--- src/rtl/mem_port_arbiter_pkg.sv ---
// lc3b_types: shared LC-3b word/mask types plus the enums used by mem_port_arbiter.
package lc3b_types;

    typedef logic [15:0] lc3b_word;
    typedef logic [1:0]  lc3b_mem_wmask;

    typedef enum logic [2:0] {
        IDLE,
        BUSY_A,
        BUSY_B,
        RESP_A,
        RESP_B
    } arb_state_t;

    typedef enum logic {
        PORT_A,
        PORT_B
    } arb_port_t;

    localparam lc3b_mem_wmask WMASK_FULL = 2'b11;

endpackage

--- src/rtl/arb_req_capture.sv ---
// arb_req_capture: holds the granted request (address/op/wdata/wmask) and the
// returned read data so the lower memory never sees requester-side changes.
module arb_req_capture
    import lc3b_types::*;
(
    input  logic        clk,
    input  logic        reset,
    input  logic        load_req_i,
    input  logic [15:0] addr_i,
    input  logic        write_i,
    input  logic [15:0] wdata_i,
    input  logic [1:0]  wmask_i,
    input  logic        load_rdata_i,
    input  logic [15:0] rdata_i,
    output logic [15:0] addr_o,
    output logic        write_o,
    output logic [15:0] wdata_o,
    output logic [1:0]  wmask_o,
    output logic [15:0] rdata_o
);

    lc3b_word      addr_q;
    logic          write_q;
    lc3b_word      wdata_q;
    lc3b_mem_wmask wmask_q;
    lc3b_word      rdata_q;

    always_ff @(posedge clk or posedge reset) begin
        if (reset) begin
            addr_q  <= '0;
            write_q <= 1'b0;
            wdata_q <= '0;
            wmask_q <= '0;
        end else if (load_req_i) begin
            addr_q  <= addr_i;
            write_q <= write_i;
            wdata_q <= wdata_i;
            wmask_q <= wmask_i;
        end
    end

    always_ff @(posedge clk or posedge reset) begin
        if (reset) begin
            rdata_q <= '0;
        end else if (load_rdata_i) begin
            rdata_q <= rdata_i;
        end
    end

    assign addr_o  = addr_q;
    assign write_o = write_q;
    assign wdata_o = wdata_q;
    assign wmask_o = wmask_q;
    assign rdata_o = rdata_q;

endmodule

--- src/rtl/mem_port_arbiter.sv ---
// mem_port_arbiter: serialises the LC-3b fetch port (A) and data port (B) onto one pmem interface.
// Define ARB_ROUND_ROBIN_EN to alternate grants on contention instead of strict B priority.
module mem_port_arbiter
    import lc3b_types::*;
#(
    parameter int PMEM_TIMEOUT = 0
)
(
    input  logic        clk,
    input  logic        reset,
    input  logic [15:0] mem_addr1,
    input  logic        mem_read1,
    output logic [15:0] mem_rdata1,
    output logic        resp_a,
    input  logic [15:0] mem_addr2,
    input  logic        mem_read2,
    input  logic        mem_write2,
    input  logic [15:0] mem_wdata2,
    input  logic [1:0]  mem_byte_enable2,
    output logic [15:0] mem_rdata2,
    output logic        resp_b,
    output logic [15:0] pmem_address,
    output logic        pmem_read,
    output logic        pmem_write,
    output logic [15:0] pmem_wdata,
    output logic [1:0]  pmem_byte_enable,
    input  logic [15:0] pmem_rdata,
    input  logic        pmem_resp,
    output logic        pmem_error
);

    localparam int TW = (PMEM_TIMEOUT > 0) ? $clog2(PMEM_TIMEOUT + 1) : 1;
    localparam logic [TW-1:0] TO_LAST = (PMEM_TIMEOUT > 0) ? TW'(PMEM_TIMEOUT - 1) : '0;

    arb_state_t    state_q, state_d;
    logic [TW-1:0] cnt_q, cnt_d;
    logic          err_q, err_d;

    logic          req_a, req_b, grant_b;
    logic          load_req, sel_b, load_rdata;
    lc3b_word      rdata_in;
    lc3b_word      cap_addr_in, cap_wdata_in;
    lc3b_mem_wmask cap_wmask_in;
    logic          cap_write_in;

    lc3b_word      cap_addr_q, cap_wdata_q, cap_rdata_q;
    lc3b_mem_wmask cap_wmask_q;
    logic          cap_write_q;
    logic          busy;

    assign req_a = mem_read1;
    assign req_b = mem_read2 | mem_write2;

`ifdef ARB_ROUND_ROBIN_EN
    arb_port_t last_q, last_d;

    assign grant_b = req_b && (!req_a || (last_q == PORT_A));

    always_comb begin
        last_d = last_q;
        if (load_req) begin
            last_d = sel_b ? PORT_B : PORT_A;
        end
    end

    always_ff @(posedge clk or posedge reset) begin
        if (reset) begin
            last_q <= PORT_A;
        end else begin
            last_q <= last_d;
        end
    end
`else
    assign grant_b = req_b;
`endif

    // A write on port B wins over a simultaneous read; fetches always use a full-word mask.
    assign cap_addr_in  = sel_b ? mem_addr2 : mem_addr1;
    assign cap_write_in = sel_b & mem_write2;
    assign cap_wdata_in = sel_b ? mem_wdata2 : '0;
    assign cap_wmask_in = sel_b ? mem_byte_enable2 : WMASK_FULL;

    always_comb begin
        state_d    = state_q;
        cnt_d      = cnt_q;
        err_d      = err_q;
        load_req   = 1'b0;
        sel_b      = 1'b0;
        load_rdata = 1'b0;
        rdata_in   = pmem_rdata;
        case (state_q)
            IDLE: begin
                cnt_d = '0;
                if (grant_b) begin
                    load_req = 1'b1;
                    sel_b    = 1'b1;
                    state_d  = BUSY_B;
                end else if (req_a) begin
                    load_req = 1'b1;
                    state_d  = BUSY_A;
                end
            end
            BUSY_A, BUSY_B: begin
                if (pmem_resp) begin
                    load_rdata = 1'b1;
                    state_d    = (state_q == BUSY_A) ? RESP_A : RESP_B;
                end else if ((PMEM_TIMEOUT != 0) && (cnt_q == TO_LAST)) begin
                    load_rdata = 1'b1;
                    rdata_in   = '0;
                    err_d      = 1'b1;
                    state_d    = (state_q == BUSY_A) ? RESP_A : RESP_B;
                end else begin
                    cnt_d = cnt_q + 1'b1;
                end
            end
            RESP_A, RESP_B: begin
                state_d = IDLE;
            end
            default: begin
                state_d = IDLE;
            end
        endcase
    end

    always_ff @(posedge clk or posedge reset) begin
        if (reset) begin
            state_q <= IDLE;
            cnt_q   <= '0;
            err_q   <= 1'b0;
        end else begin
            state_q <= state_d;
            cnt_q   <= cnt_d;
            err_q   <= err_d;
        end
    end

    arb_req_capture u_capture (
        .clk          (clk),
        .reset        (reset),
        .load_req_i   (load_req),
        .addr_i       (cap_addr_in),
        .write_i      (cap_write_in),
        .wdata_i      (cap_wdata_in),
        .wmask_i      (cap_wmask_in),
        .load_rdata_i (load_rdata),
        .rdata_i      (rdata_in),
        .addr_o       (cap_addr_q),
        .write_o      (cap_write_q),
        .wdata_o      (cap_wdata_q),
        .wmask_o      (cap_wmask_q),
        .rdata_o      (cap_rdata_q)
    );

    // Strobes decode straight from state so an async reset drops them in the same cycle.
    assign busy             = (state_q == BUSY_A) || (state_q == BUSY_B);
    assign pmem_read        = busy & ~cap_write_q;
    assign pmem_write       = busy & cap_write_q;
    assign pmem_address     = cap_addr_q;
    assign pmem_wdata       = cap_wdata_q;
    assign pmem_byte_enable = cap_wmask_q;
    assign pmem_error       = err_q;

    assign resp_a     = (state_q == RESP_A);
    assign resp_b     = (state_q == RESP_B);
    assign mem_rdata1 = cap_rdata_q;
    assign mem_rdata2 = cap_rdata_q;

endmodule

--- config.mk ---
export PLATFORM = asap7
export DESIGN_NAME = mem_port_arbiter
export DESIGN_NICKNAME = d
export VERILOG_FILES = /design/src/rtl/mem_port_arbiter_pkg.sv /design/src/rtl/arb_req_capture.sv /design/src/rtl/mem_port_arbiter.sv
export SDC_FILE = /design/constraint.sdc
export NUM_CORES = 1
export LEC_CHECK = 0
export BUFFER_PORTS_ARGS = -buffer_cell BUFx2_ASAP7_75t_R
export CAP_MARGIN = 20
export CORE_MARGIN = 1
export CORE_UTILIZATION = 30
export CORNER = TC
export CTS_CLUSTER_DIAMETER = 25
export DETAILED_ROUTE_END_ITERATION = 8
export HOLD_SLACK_MARGIN = 5.0
export RECOVER_POWER = 25
export SLEW_MARGIN = 15
export SYNTH_ARGS = -nofsm -noshare
export SYNTH_HDL_FRONTEND = slang
export SYNTH_SLANG_ARGS = --single-unit
--- constraint.sdc ---
# times in ps, capacitances in fF
create_clock -name clk -period 520 [get_ports clk]
set_input_delay 0 -clock clk [delete_from_list [all_inputs] [get_ports clk]]
set_output_delay 0 -clock clk [all_outputs]
set_load 1 [all_outputs]
---- Yosys cells after proc, flatten, opt, wreduce, memory -nomap -nowiden ----
Cells that the tools add are included.
word-level totals
  bits in registers ....................... 54
  input port bits ......................... 72
  output and inout bits ................... 71
  word-level logic and storage cells ...... 36
operators by class
  equal/unequal tests ..................... 6
  muxes and demuxes ....................... 15
  bitwise logic cells ..................... 5
  reductions and logical operators ........ 4
operators with widths
  kind                                                             number
  16-bit two-way mux                                               2
  3-bit two-way mux                                                4
  1-bit two-way mux                                                7
  3-bit by 2-bit == test with 1-bit output, second input constant  2
  3-bit one-hot mux with 2 select lines                            1
  1-bit bitwise AND                                                3
  3-bit by 1-bit == test with 1-bit output, second input constant  1
  3-bit == test, second input constant                             1
  3-bit logical NOT                                                1
  3-bit inequality test, second input constant                     1
  2-bit two-way mux                                                1
  2-bit inequality test, second input constant                     1
  2-bit AND reduction                                              1
  2-bit OR reduction                                               1
  1-bit logical OR                                                 1
  1-bit NOT                                                        1
  1-bit OR                                                         1

---- Depth between registers and ports, before layout ----
Gate-level depths: netlist of run 1.
  depth after elaboration ................. 4
  mapped depth ............................ 6
  depth with buffers taken out ............ 3

---- Hierarchy ----
From an unflattened synthesis of run 1, not the netlist that was laid out.
unflattened totals
  cells, all modules ...................... 373
  area, all modules ....................... 45.475 µm²
modules (own cells, without submodules)
  module            times used  cells an instance  area an instance (µm²)  sequential area each (µm²)
  arb_req_capture   1           268                35.254                  19.333
  mem_port_arbiter  1           105                10.221                  1.137

---- Worst setup path after synthesis of run 1 ----
No wires, ideal clock.
  kind .................................... reg2reg
  from .................................... register state_q[1]
  to ...................................... register u_capture.rdata_q[0] (netlist: u_capture.rdata_o[0])
  library setup time ...................... 18.8 ps
  data arrival time ....................... 219.1 ps
  required time ........................... 501.2 ps
  slack ................................... 282.1 ps
  stages on the path, launching flop included .. 5
  path buffers ............................ 1
  clock period less this slack ............ 237.9 ps
  cell sequence ........................... DFFASRHQNx1 > XNOR2x2 > NOR2x1 > BUFx2 > OA21x2
between the ends
  cells in the longest elaborated chain, start to end .. 3
  elaborated cells on any way between the ends .. 4
  classes of those cells .................. eq/ne: 2; mux: 1; reduce/logical: 1
RTL lines
  element                                                                                               RTL line                 RTL
  from (decl)                                                                                           mem_port_arbiter.sv:35   arb_state_t state_q, state_d;
  from (signal assigned)                                                                                mem_port_arbiter.sv:131  state_q <= state_d;
  3-bit by 1-bit == test with 1-bit output or 3-bit by 2-bit == test with 1-bit output (tied branches)  n/a
  2-bit OR reduction *                                                                                  mem_port_arbiter.sv:91   case (state_q)
  1-bit two-way mux *                                                                                   mem_port_arbiter.sv:91
  to (signal assigned)                                                                                  arb_req_capture.sv:46    rdata_q <= rdata_i;
  to (decl)                                                                                             arb_req_capture.sv:26    lc3b_word rdata_q;
Mark *: on every way between the ends. The rest lies on a longest branch, timed or not.
A chain may end at the register's enable or synchronous reset.

---- Worst setup path after layout of run 1 ----
  from .................................... register state_q[2]
  to ...................................... register u_capture.addr_q[8] (netlist: u_capture.addr_o[8])
between the ends
  cells in the longest elaborated chain, start to end .. 3
  elaborated cells on any way between the ends .. 4
  classes of those cells .................. mux: 3; reduce/logical: 1
RTL lines
  element               RTL line                RTL
  3-bit logical NOT *   n/a
  1-bit two-way mux     mem_port_arbiter.sv:91
  16-bit two-way mux    mem_port_arbiter.sv:78  assign cap_addr_in = sel_b ? mem_addr2 : mem_addr1;
  to (signal assigned)  arb_req_capture.sv:35   addr_q <= addr_i;
  to (decl)             arb_req_capture.sv:22   lc3b_word addr_q;
Marked as above.

==> results.toml, run 1 <==
[outcome]
outcome = "finished with violations"
violations = "capacitance limit, slew limit"

[layout]
layout-drive-gt1-share_pct = 62.8
synthToLayoutAreaGrowth_pct = 73.4
num-fill-cells = 627
final_net_count = 652
antenna_cells_inserted = 0

[grt]
via_count_of_the_first_global_routing_pass = 3320
grt_total_ovfl = 0
grt_pass1_wl_mm = 1.51
grt_start_max_net_pins = 55
globalRouteTotalUtil_pct = 6.90

[placement]
gp_congestion = 0.536
post-dp-hpwl_um = 663
buffer_ports.inserted = 141
place_ws_ps = 212

[sta]
final_critical_path_setup_slack_ps = 185
report.final.slew_viol_count = 55
finClkSkew_ps = 4.38
slew_headroom_pct = -45.7
clock.fmax_mhz = 2990
fin_tns_setup_ps = 0
final.period_utilization_pct = 64.3
unrepaired_setup_endpoints_after_global_routing = "false"
tightestPinTransition_ps = 466
report.final.hold_viol_count = 0
finalCriticalPeriod_ps = 335
finalSetupViolCount = 0

[synth]
synth_async_sr_flop_share_pct = 100
ys_top_cells_by_area = "DFFASRHQNx1 (57%), AO222x2 (7.8%), INVx1 (6.9%)"
yosys-top-cells-count = "INVx1 (57), DFFASRHQNx1 (54), BUFx2 (24)"
synth_seq_area_share_pct = 57.0
mean_syn_cell_area_um2 = 0.156
synthesis.yosys.warnings = 1
netlist_instances = 230
synth.distinct_cells = 25
most_instantiated_flip_flop_cell_in_the_synthesis_netlist = "DFFASRHQNx1"
yosysMostFrequentCell = "INVx1"
ys_ff_latch = 54
synthesis.area_um2 = 35.9
synth_top_cell_area_share_pct = 57.0
synth_area_leader_cell = "DFFASRHQNx1"

[die]
die-width_um = 12.9
design.die.area_um2 = 167
initial_utilization_pct = 30.5
chipHeight_um = 12.9
io_pins = 143
placement_rows = 40
fp.coreArea_um2 = 118

[drt]
drtIter0Drc = 28
detailroute.via_count = 3652
final_antenna_net_count = 0
dr.pass1.iters = 3
drt-wirelength-per-cell_um = 1.54
remaining_drc_errors = 0
postRouteWirelength_mm = 1.02
post_drt_via_cell_ratio = 5.52

[power]
power.ir.vdd_worst_uv = 4610
power_density_nw_per_um2 = 10000
leakage_nw = 42.6

[clocking]
clk_pin_slew_ps = 31
post-cts-setup-buffer-count = 0
worstSkewPairLatency_ps = 59
cts_resized = 0
tritoncts = "built"
numClockSinks = 54
ctsLongestPathBuffers = 2
cts.root.buffer_cell = "BUFx4"
cts_inserted_buffers = 5
ctsHoldBuffers = 101
cts.htree.levels = 2

[min_path]
hold_class = "in2reg"
hold_depth = 5
hold-path-endpoint = "state_q[1]"
holdCritStartpoint = "pmem_resp"

[worst_setup_path]
critPathArrivalTime_ps = 390
setup.worst_path.end_class = "flop"
worst_r2r_startpoint = "state_q[2]"
timing.reg2reg.worst_path_depth = 4
critPathRequiredTime_ps = 576
setup.reg_to_reg.worst_slack_ps = 185
setup.worst_path.start_class = "flop"
critical_path_peak_fanout = 35
reg2reg_to = "u_capture.addr_o[8]"
criticalPathCategory = "reg2reg"

[flow_run]
max_capacitance_violation_count = 1
## through the flow
step	hold slack (ps)	utilization (%)	instances	power, mW	area (um^2)
global route	6.64	52.8	661	0.649	62.2
detailed placement	22.9	40.9	474	0.494	48.2
global placement	22.4	40.9	474	0.493	48.2
CTS	-35.8	48.0	583	0.611	56.6
finish	8.46	52.8	661	0.623	62.2
floorplan	3.84	-	283	0.412	38.2
## cells in the final DEF (no fill, tap or decap), drive strengths merged, types with 2 or more instances in the layout
master and instances:
TIEHI 54, OA21 16, INV 58, DFFASRHQN 54, AOI22 2, BUF 327, OR3 16, NAND2 3
AO222 16, OAI21 2, NOR2 3, AND3 6, AO32 16
## report_power, final
group / internal (mW) / switching [mW]
Clock: 0.0344 / 0.0388
Sequential: 0.205 / 0.0215
Combinational: 0.182 / 0.141
Total: 0.422 / 0.202
## layout make-up
| class | instances | area, um^2 | share of cell area (%) |
|---|---|---|---|
| multi-input cells | 87 | 10.2 | 16.4 |
| clock buffers | 7 | 0.919 | 1.48 |
| flip-flops and latches | 54 | 20.5 | 32.9 |
| repair buffers | 320 | 23.3 | 37.5 |
| well taps | 80 | 2.33 | 3.75 |
| clock inverters | 1 | 0.0729 | 0.117 |
| tie cells | 55 | 2.41 | 3.87 |
| inverters | 57 | 2.49 | 4.01 |
## cells by family (layout without fill, tap and decap cells)
kind of cell	after synthesis	in the layout	synth area share, %
xor gates and xnor gates	1	1	0.447
other	2	55	0.244
buffers and inverters	87	385	14.3
DFF	54	54	57.0
and+or+nand+nor	31	31	8.08
AOI/OAI and AO/OA	55	55	19.9
## worst max-delay path by stage
stage	start	end	slack, ps	cells past startpoint
global placement	state_q[2]	u_capture.addr_o[11]	214	3
detailed placement	state_q[2]	u_capture.addr_o[11]	212	3
CTS	state_q[2]	u_capture.addr_o[14]	189	4
finish	state_q[2]	u_capture.addr_o[8]	185	4
floorplan	state_q[1]	u_capture.rdata_o[0]	282	4
global route	state_q[2]	u_capture.addr_o[14]	174	4
## registers in the layout (all words and copies together), names as in the netlist
register           count
u_capture.addr_o      16
state_q                3
u_capture.wdata_o     16
u_capture.rdata_o     16
u_capture.write_o      1
u_capture.wmask_o      2
## metal layers
layer / GRT usage [%] / up-vias / wire length [um]
M1: - / 1408 / -
M2: 14.3 / 1898 / 340
M3: 14.0 / 266 / 498
M4: 3.37 / 80 / 128
M5: 2.32 / 0 / 51
M6: 0 / 0 / 0
M7: 0 / - / 0
## critical path, stage by stage, from the launching register on
cell and delay [ps]:
DFFASRHQNx1 91, AND3x4 51, OAI21x1 83, AO222x2 78, BUFx2 21
Note: power is estimated with default switching activity, not from simulation.
==> run 2: changes to the inputs <==
--- a/config.mk
+++ b/config.mk
@@ -5,6 +5,7 @@
 export SDC_FILE = /design/constraint.sdc
 export NUM_CORES = 1
 export LEC_CHECK = 0
+export ABC_AREA = 1
 export BUFFER_PORTS_ARGS = -buffer_cell BUFx2_ASAP7_75t_R
 export CAP_MARGIN = 20
 export CORE_MARGIN = 1
==> constraint.sdc (replaced) <==
# times in ps, capacitances in fF
create_clock -name clk -period 350 [get_ports clk]
set_input_delay 0 -clock clk [delete_from_list [all_inputs] [get_ports clk]]
set_output_delay 0 -clock clk [all_outputs]
set_load 1 [all_outputs]
==> run 2 against run 1 <==
Compared with the run above:
- the run now ends clean
- utilization down 2.8 points
- setup slack worse by 160 ps
- synthesized cell count up 48%
- total power up 110%
- area after synthesis up 32%
- sequential power up 59%
- largest cell class unchanged
- highest routed layer unchanged
==> results.toml, run 2 <==
[clocking]
worstSkewPairLatency_ps = 59
ctsHoldBuffers = 124
cts.htree.levels = 2
ctsLongestPathBuffers = 2
cts_inserted_buffers = 5
clk_pin_slew_ps = 30
tritoncts = "built"
cts.root.buffer_cell = "BUFx4"
cts_resized = 0
post-cts-setup-buffer-count = 0
numClockSinks = 54

[layout]
final_net_count = 818
sequential_cell_area_um2 = 20.5
num-fill-cells = 785
layout-drive-gt1-share_pct = 56.6
antenna_cells_inserted = 0
synthToLayoutAreaGrowth_pct = 64.5
final_common_cell = "BUFx2"
final_core_utilization_pct = 50.0
commonest_cells_after_routing_fill_and_taps_aside = "BUFx2 (373), INVx1 (58), DFFASRHQNx1 (54), TIEHIx1 (54), OAI21x1 (52)"
multi_input_comb_area_um2 = 21.0

[power]
power_density_nw_per_um2 = 16700
power.ir.vdd_worst_uv = 4060
leakage_nw = 56.6

[drt]
drtIter0Drc = 79
wl_m3_um = 629
drt-wirelength-per-cell_um = 1.49
post_drt_via_cell_ratio = 5.37
dr.pass1.iters = 3
m2Wirelength_um = 436
remaining_drc_errors = 0
postRouteWirelength_mm = 1.25
m4WireLength_um = 141
final_antenna_net_count = 0
detailroute.via_count = 4502

[worst_setup_path]
critPathRequiredTime_ps = 396
setup.worst_path.start_class = "flop"
path_cells = "INVx5 > NOR2x2 > NAND2x2 > AOI21x1 > BUFx6f > NAND2x2 > BUFx2 > NAND2x2 > BUFx2"
crit_path_top_delay_cell = "DFFASRHQNx1"
critical_path_peak_fanout = 10
setup.worst_path.end_class = "flop"
critical_path.top_delay_family = "buffers and inverters"
criticalPathCategory = "reg2reg"
critPathMaxStageDelay_ps = 98
critical-path-top-cell-by-count = "NAND2x2"
critPathArrivalTime_ps = 371
cp.buffers_inverters = 4

[synth]
netlist_instances = 341
most_instantiated_flip_flop_cell_in_the_synthesis_netlist = "DFFASRHQNx1"
ys_top_cells_by_area = "DFFASRHQNx1 (43%), OAI21x1 (13%), NAND2x2 (9.2%)"
synth_top_cell_area_share_pct = 43.3
synth_seq_area_share_pct = 43.3
ys_ff_latch = 54
synth_area_leader_cell = "DFFASRHQNx1"
synthesis.yosys.warnings = 1
synth.distinct_cells = 23
yosys-top-cells-count = "INVx1 (58), DFFASRHQNx1 (54), OAI21x1 (52)"
synthesis.area_um2 = 47.3
mean_syn_cell_area_um2 = 0.139
yosysMostFrequentCell = "INVx1"
synth_async_sr_flop_share_pct = 100

[grt]
global_route_m2_usage_pct = 14.1
via_count_of_the_first_global_routing_pass = 4083
grt_pass1_wl_mm = 1.85
globalRouteTotalUtil_pct = 6.73
grt_start_max_net_pins = 55
grtUsagem3_pct = 13.0
grt_total_ovfl = 0
grt.m4_usage_pct = 3.72
busiest_layer = "M2"

[sta]
finClkSkew_ps = 2.21
unrepaired_setup_endpoints_after_global_routing = "false"
tightestPinTransition_ps = 148
final.period_utilization_pct = 92.8
report.final.hold_viol_count = 0
fin_tns_setup_ps = 0
slew_headroom_pct = 53.6
whs_ps = 8.20
report.final.slew_viol_count = 0
finalSetupViolCount = 0
finalCriticalPeriod_ps = 325
clock.fmax_mhz = 3080

[outcome]
outcome = "completed"

[min_path]
hold_class = "in2reg"

[die]
chipHeight_um = 14.6
fp.coreArea_um2 = 156
io_pins = 143
design.die.area_um2 = 212
initial_utilization_pct = 30.4
die-width_um = 14.6
placement_rows = 46

[placement]
post-dp-hpwl_um = 814
buffer_ports.inserted = 141
gp_congestion = 0.555

[flow_run]
max_capacitance_violation_count = 0
==> run 2: report_power, final <==
| group | switching (mW) | internal (mW) | total (mW) |
|---|---|---|---|
| sequential | 0.0587 | 0.302 | 0.360 |
| clock | 0.0608 | 0.0381 | 0.0989 |
| combinational | 0.429 | 0.408 | 0.837 |
| total | 0.548 | 0.748 | 1.30 |
==> run 2: through the flow <==
step | power, mW | setup WS [ps] | area (um^2) | cells
finish | 1.30 | 25.4 | 77.8 | 839
global route | 1.36 | 10.4 | 77.8 | 839
CTS | 1.22 | 21.9 | 70.0 | 731
detailed placement | 1.01 | 60.9 | 60.1 | 599
global placement | 1.00 | 69.1 | 60.1 | 599
floorplan | 0.872 | 86.9 | 49.6 | 394
==> run 2: kinds of logic (layout without fill, tap and decap cells) <==
group / count (synthesis) / count (layout) / synth area share, %
flip-flops: 54 / 54 / 43.3
AO/OA/AOI/OAI: 107 / 107 / 24.3
AND/OR/NAND/NOR: 85 / 85 / 20.0
other: 2 / 55 / 0.185
buffers and inverters: 93 / 446 / 12.2
==> run 2: tightest hold or removal path: cells and delay by family <==
family / cells / cell delay [ps]
and+or+nand+nor: 2 / 17
buffers and inverters: 4 / 70
==> run 2: cell type report <==
| class | count | share of cell area (%) |
|---|---|---|
| Clock inverter | 2 | 0.187 |
| Tap cell | 92 | 3.45 |
| Tie cell | 55 | 3.09 |
| Multi-Input combinational cell | 192 | 27.0 |
| Inverter | 61 | 3.54 |
| Timing Repair Buffer | 377 | 35.6 |
| Sequential cell | 54 | 26.3 |
| Clock buffer | 6 | 0.880 |
==> run 2: path summary, 6_finish.rpt <==
kind                                    from              endpoint  slack [ps]  depth (start not counted)
hold reg to reg            u_capture.write_o     u_capture.write_o          63                          1
hold / removal                 pmem_rdata[1]  u_capture.rdata_o[1]           8                          6
setup reg to reg                  state_q[0]  u_capture.rdata_o[0]          25                          9
max in group asynchronous              reset  u_capture.addr_o[11]         276                          6
setup / recovery                  state_q[0]  u_capture.rdata_o[0]          25                          9
min in group asynchronous              reset  u_capture.rdata_o[6]          21                          6
==> run 2: layer usage <==
| layer | vias to the layer above | part of all wire, % |
|---|---|---|
| M5 | 0 | 3.6 |
| M4 | 64 | 11 |
| M1 | 1798 | - |
| M3 | 261 | 50 |
| M7 | - | 0 |
| M6 | 0 | 0 |
| M2 | 2379 | 35 |
==> run 3: changes to the inputs <==
--- a/config.mk
+++ b/config.mk
@@ -5,12 +5,12 @@
 export SDC_FILE = /design/constraint.sdc
 export NUM_CORES = 1
 export LEC_CHECK = 0
-export ABC_AREA = 1
 export BUFFER_PORTS_ARGS = -buffer_cell BUFx2_ASAP7_75t_R
 export CAP_MARGIN = 20
 export CORE_MARGIN = 1
 export CORE_UTILIZATION = 30
 export CORNER = TC
+export CTS_BUF_LIST = BUFx8_ASAP7_75t_R
 export CTS_CLUSTER_DIAMETER = 25
 export DETAILED_ROUTE_END_ITERATION = 8
 export HOLD_SLACK_MARGIN = 5.0
==> run 3 against run 2 <==
Compared with the run above:
- the flow now finishes with violations (capacitance limit, slew limit)
- flip-flop and latch count unchanged
- sequential share of layout area increased by 8.3 points
- clock-buffer cell count fell by 1
- critical path type unchanged
- non-clock buffer count shrank 100
- critical path depth down 4
- wire length shrank 22%
- clock skew barely moved
- sequential power shrank 6.7%
- maximum frequency increased by 8.0%
==> results.toml, run 3 (synthesis results as in run 1) <==
[sta]
final_critical_path_setup_slack_ps = 49.3
finalCriticalPeriod_ps = 301
clock.fmax_mhz = 3330
finalSetupViolCount = 0
tightestPinTransition_ps = 456
report.final.hold_viol_count = 0
unrepaired_setup_endpoints_after_global_routing = "false"
report.final.slew_viol_count = 55
final.period_utilization_pct = 85.9
slew_headroom_pct = -42.5
fin_tns_setup_ps = 0
finClkSkew_ps = 2.22

[power]
power_density_nw_per_um2 = 15100
power.ir.vdd_worst_uv = 6380
leakage_nw = 39.8

[clocking]
numClockSinks = 54
cts.htree.levels = 2
worstSkewPairLatency_ps = 49
cts_inserted_buffers = 5
cts.root.buffer_cell = "BUFx8"
ctsLongestPathBuffers = 2
post-cts-setup-buffer-count = 0
tritoncts = "built"
clk_pin_slew_ps = 18

[drt]
detailroute.via_count = 3465
drt-wirelength-per-cell_um = 1.59
dr.pass1.iters = 2
m4WireLength_um = 123
final_antenna_net_count = 0
post_drt_via_cell_ratio = 5.62
m2Wirelength_um = 330
remaining_drc_errors = 0
postRouteWirelength_um = 983
drtIter0Drc = 84
wl_m3_um = 460

[grt]
grt_total_ovfl = 0
globalRouteTotalUtil_pct = 6.87
via_count_of_the_first_global_routing_pass = 3354
grt_start_max_net_pins = 55
grt_pass1_wl_mm = 1.50

[worst_setup_path]
critical_path_peak_fanout = 20
worst_r2r_startpoint = "state_q[1]"
setup.reg_to_reg.worst_slack_ps = 49
reg2reg_to = "u_capture.addr_o[12]"
criticalPathCategory = "reg2reg"
timing.reg2reg.worst_path_depth = 5
setup.worst_path.end_class = "flop"
critPathRequiredTime_ps = 395
critPathArrivalTime_ps = 345
setup.worst_path.start_class = "flop"

[placement]
gp_congestion = 0.534
place_area_um2 = 48.5
post-dp-hpwl_um = 679
placed_cells_incl_taps = 477
buffer_ports.inserted = 141
place_ws_ps = 72.4

[die]
fp.coreArea_um2 = 118
io_pins = 143
chipHeight_um = 12.9
initial_utilization_pct = 30.5
design.die.area_um2 = 167
placement_rows = 40
die-width_um = 12.9

[layout]
final_common_cell = "BUFx2"
finish.instance_area_um2 = 59.2
final_net_count = 609
synthToLayoutAreaGrowth_pct = 64.9
layout.cells.non_filler = 617
layout-drive-gt1-share_pct = 59.4
commonest_cells_after_routing_fill_and_taps_aside = "BUFx2 (274), INVx1 (59), DFFASRHQNx1 (54), TIEHIx1 (54)"
antenna_cells_inserted = 0

[outcome]
outcome = "finished with violations"
violations = "capacitance limit, slew limit"

[min_path]
hold_class = "in2reg"
holdCritStartpoint = "mem_wdata2[0]"
hold-path-endpoint = "u_capture.wdata_o[0]"
hold_depth = 4

[flow_run]
max_capacitance_violation_count = 1
run 3: metal layers:
layer  part of all wire, %  vias to the layer above  GRT usage, %
M7                       0                        -             0
M3                      47                      279          13.5
M4                      13                       80          3.40
M2                      34                     1783          14.1
M5                     6.9                        2          2.97
M6                       0                        0             0
M1                       -                     1321             -
run 3: worst max path at each step:
stage | start | to | cells after the start
floorplan | state_q[1] | u_capture.rdata_o[0] | 4
global placement | state_q[1] | u_capture.addr_o[12] | 4
detailed placement | state_q[1] | u_capture.addr_o[11] | 4
CTS | state_q[1] | u_capture.addr_o[15] | 5
global route | state_q[1] | u_capture.addr_o[15] | 5
finish | state_q[1] | u_capture.addr_o[12] | 5
run 3: final cells by class:
cell class	count	area, um^2
tap	80	2.33
sequential	54	20.5
multi-input combinational	87	10.2
fill	620	58.6
tie	55	2.41
inverter	57	2.49
clock buffer	5	0.875
timing repair buffer	277	20.3
clock inverter	2	0.0875
run 3: what timing repair did:
| action | in CTS | in global routing |
|---|---|---|
| gates resized for setup | 0 | 0 |
| hold endpoints to repair | 54 | 31 |
| hold buffers | 101 | 32 |
| setup endpoints to repair | 0 | 0 |
run 3: power by group:
group	total [mW]	leakage (nW)	switching, mW	internal (mW)
Clock	0.106	1.24	0.0556	0.0501
Combinational	0.454	29.0	0.204	0.250
Sequential	0.336	9.51	0.0300	0.306
Total	0.896	39.8	0.289	0.607
run 3: stage by stage:
step	hold WS [ps]	total power [mW]	util, %
floorplan	3.84	0.612	-
global placement	23.1	0.736	41.2
detailed placement	23.3	0.739	41.2
CTS	-8.31	0.894	48.3
global route	5.47	0.933	50.2
finish	6.04	0.896	50.2
run 3: worst max-delay path, stage by stage, from the launching register on:
cell,delay [ps]
DFFASRHQNx1,83
AND3x4,51
OAI21x1,50
BUFx6f,43
AO222x2,44
BUFx2,20
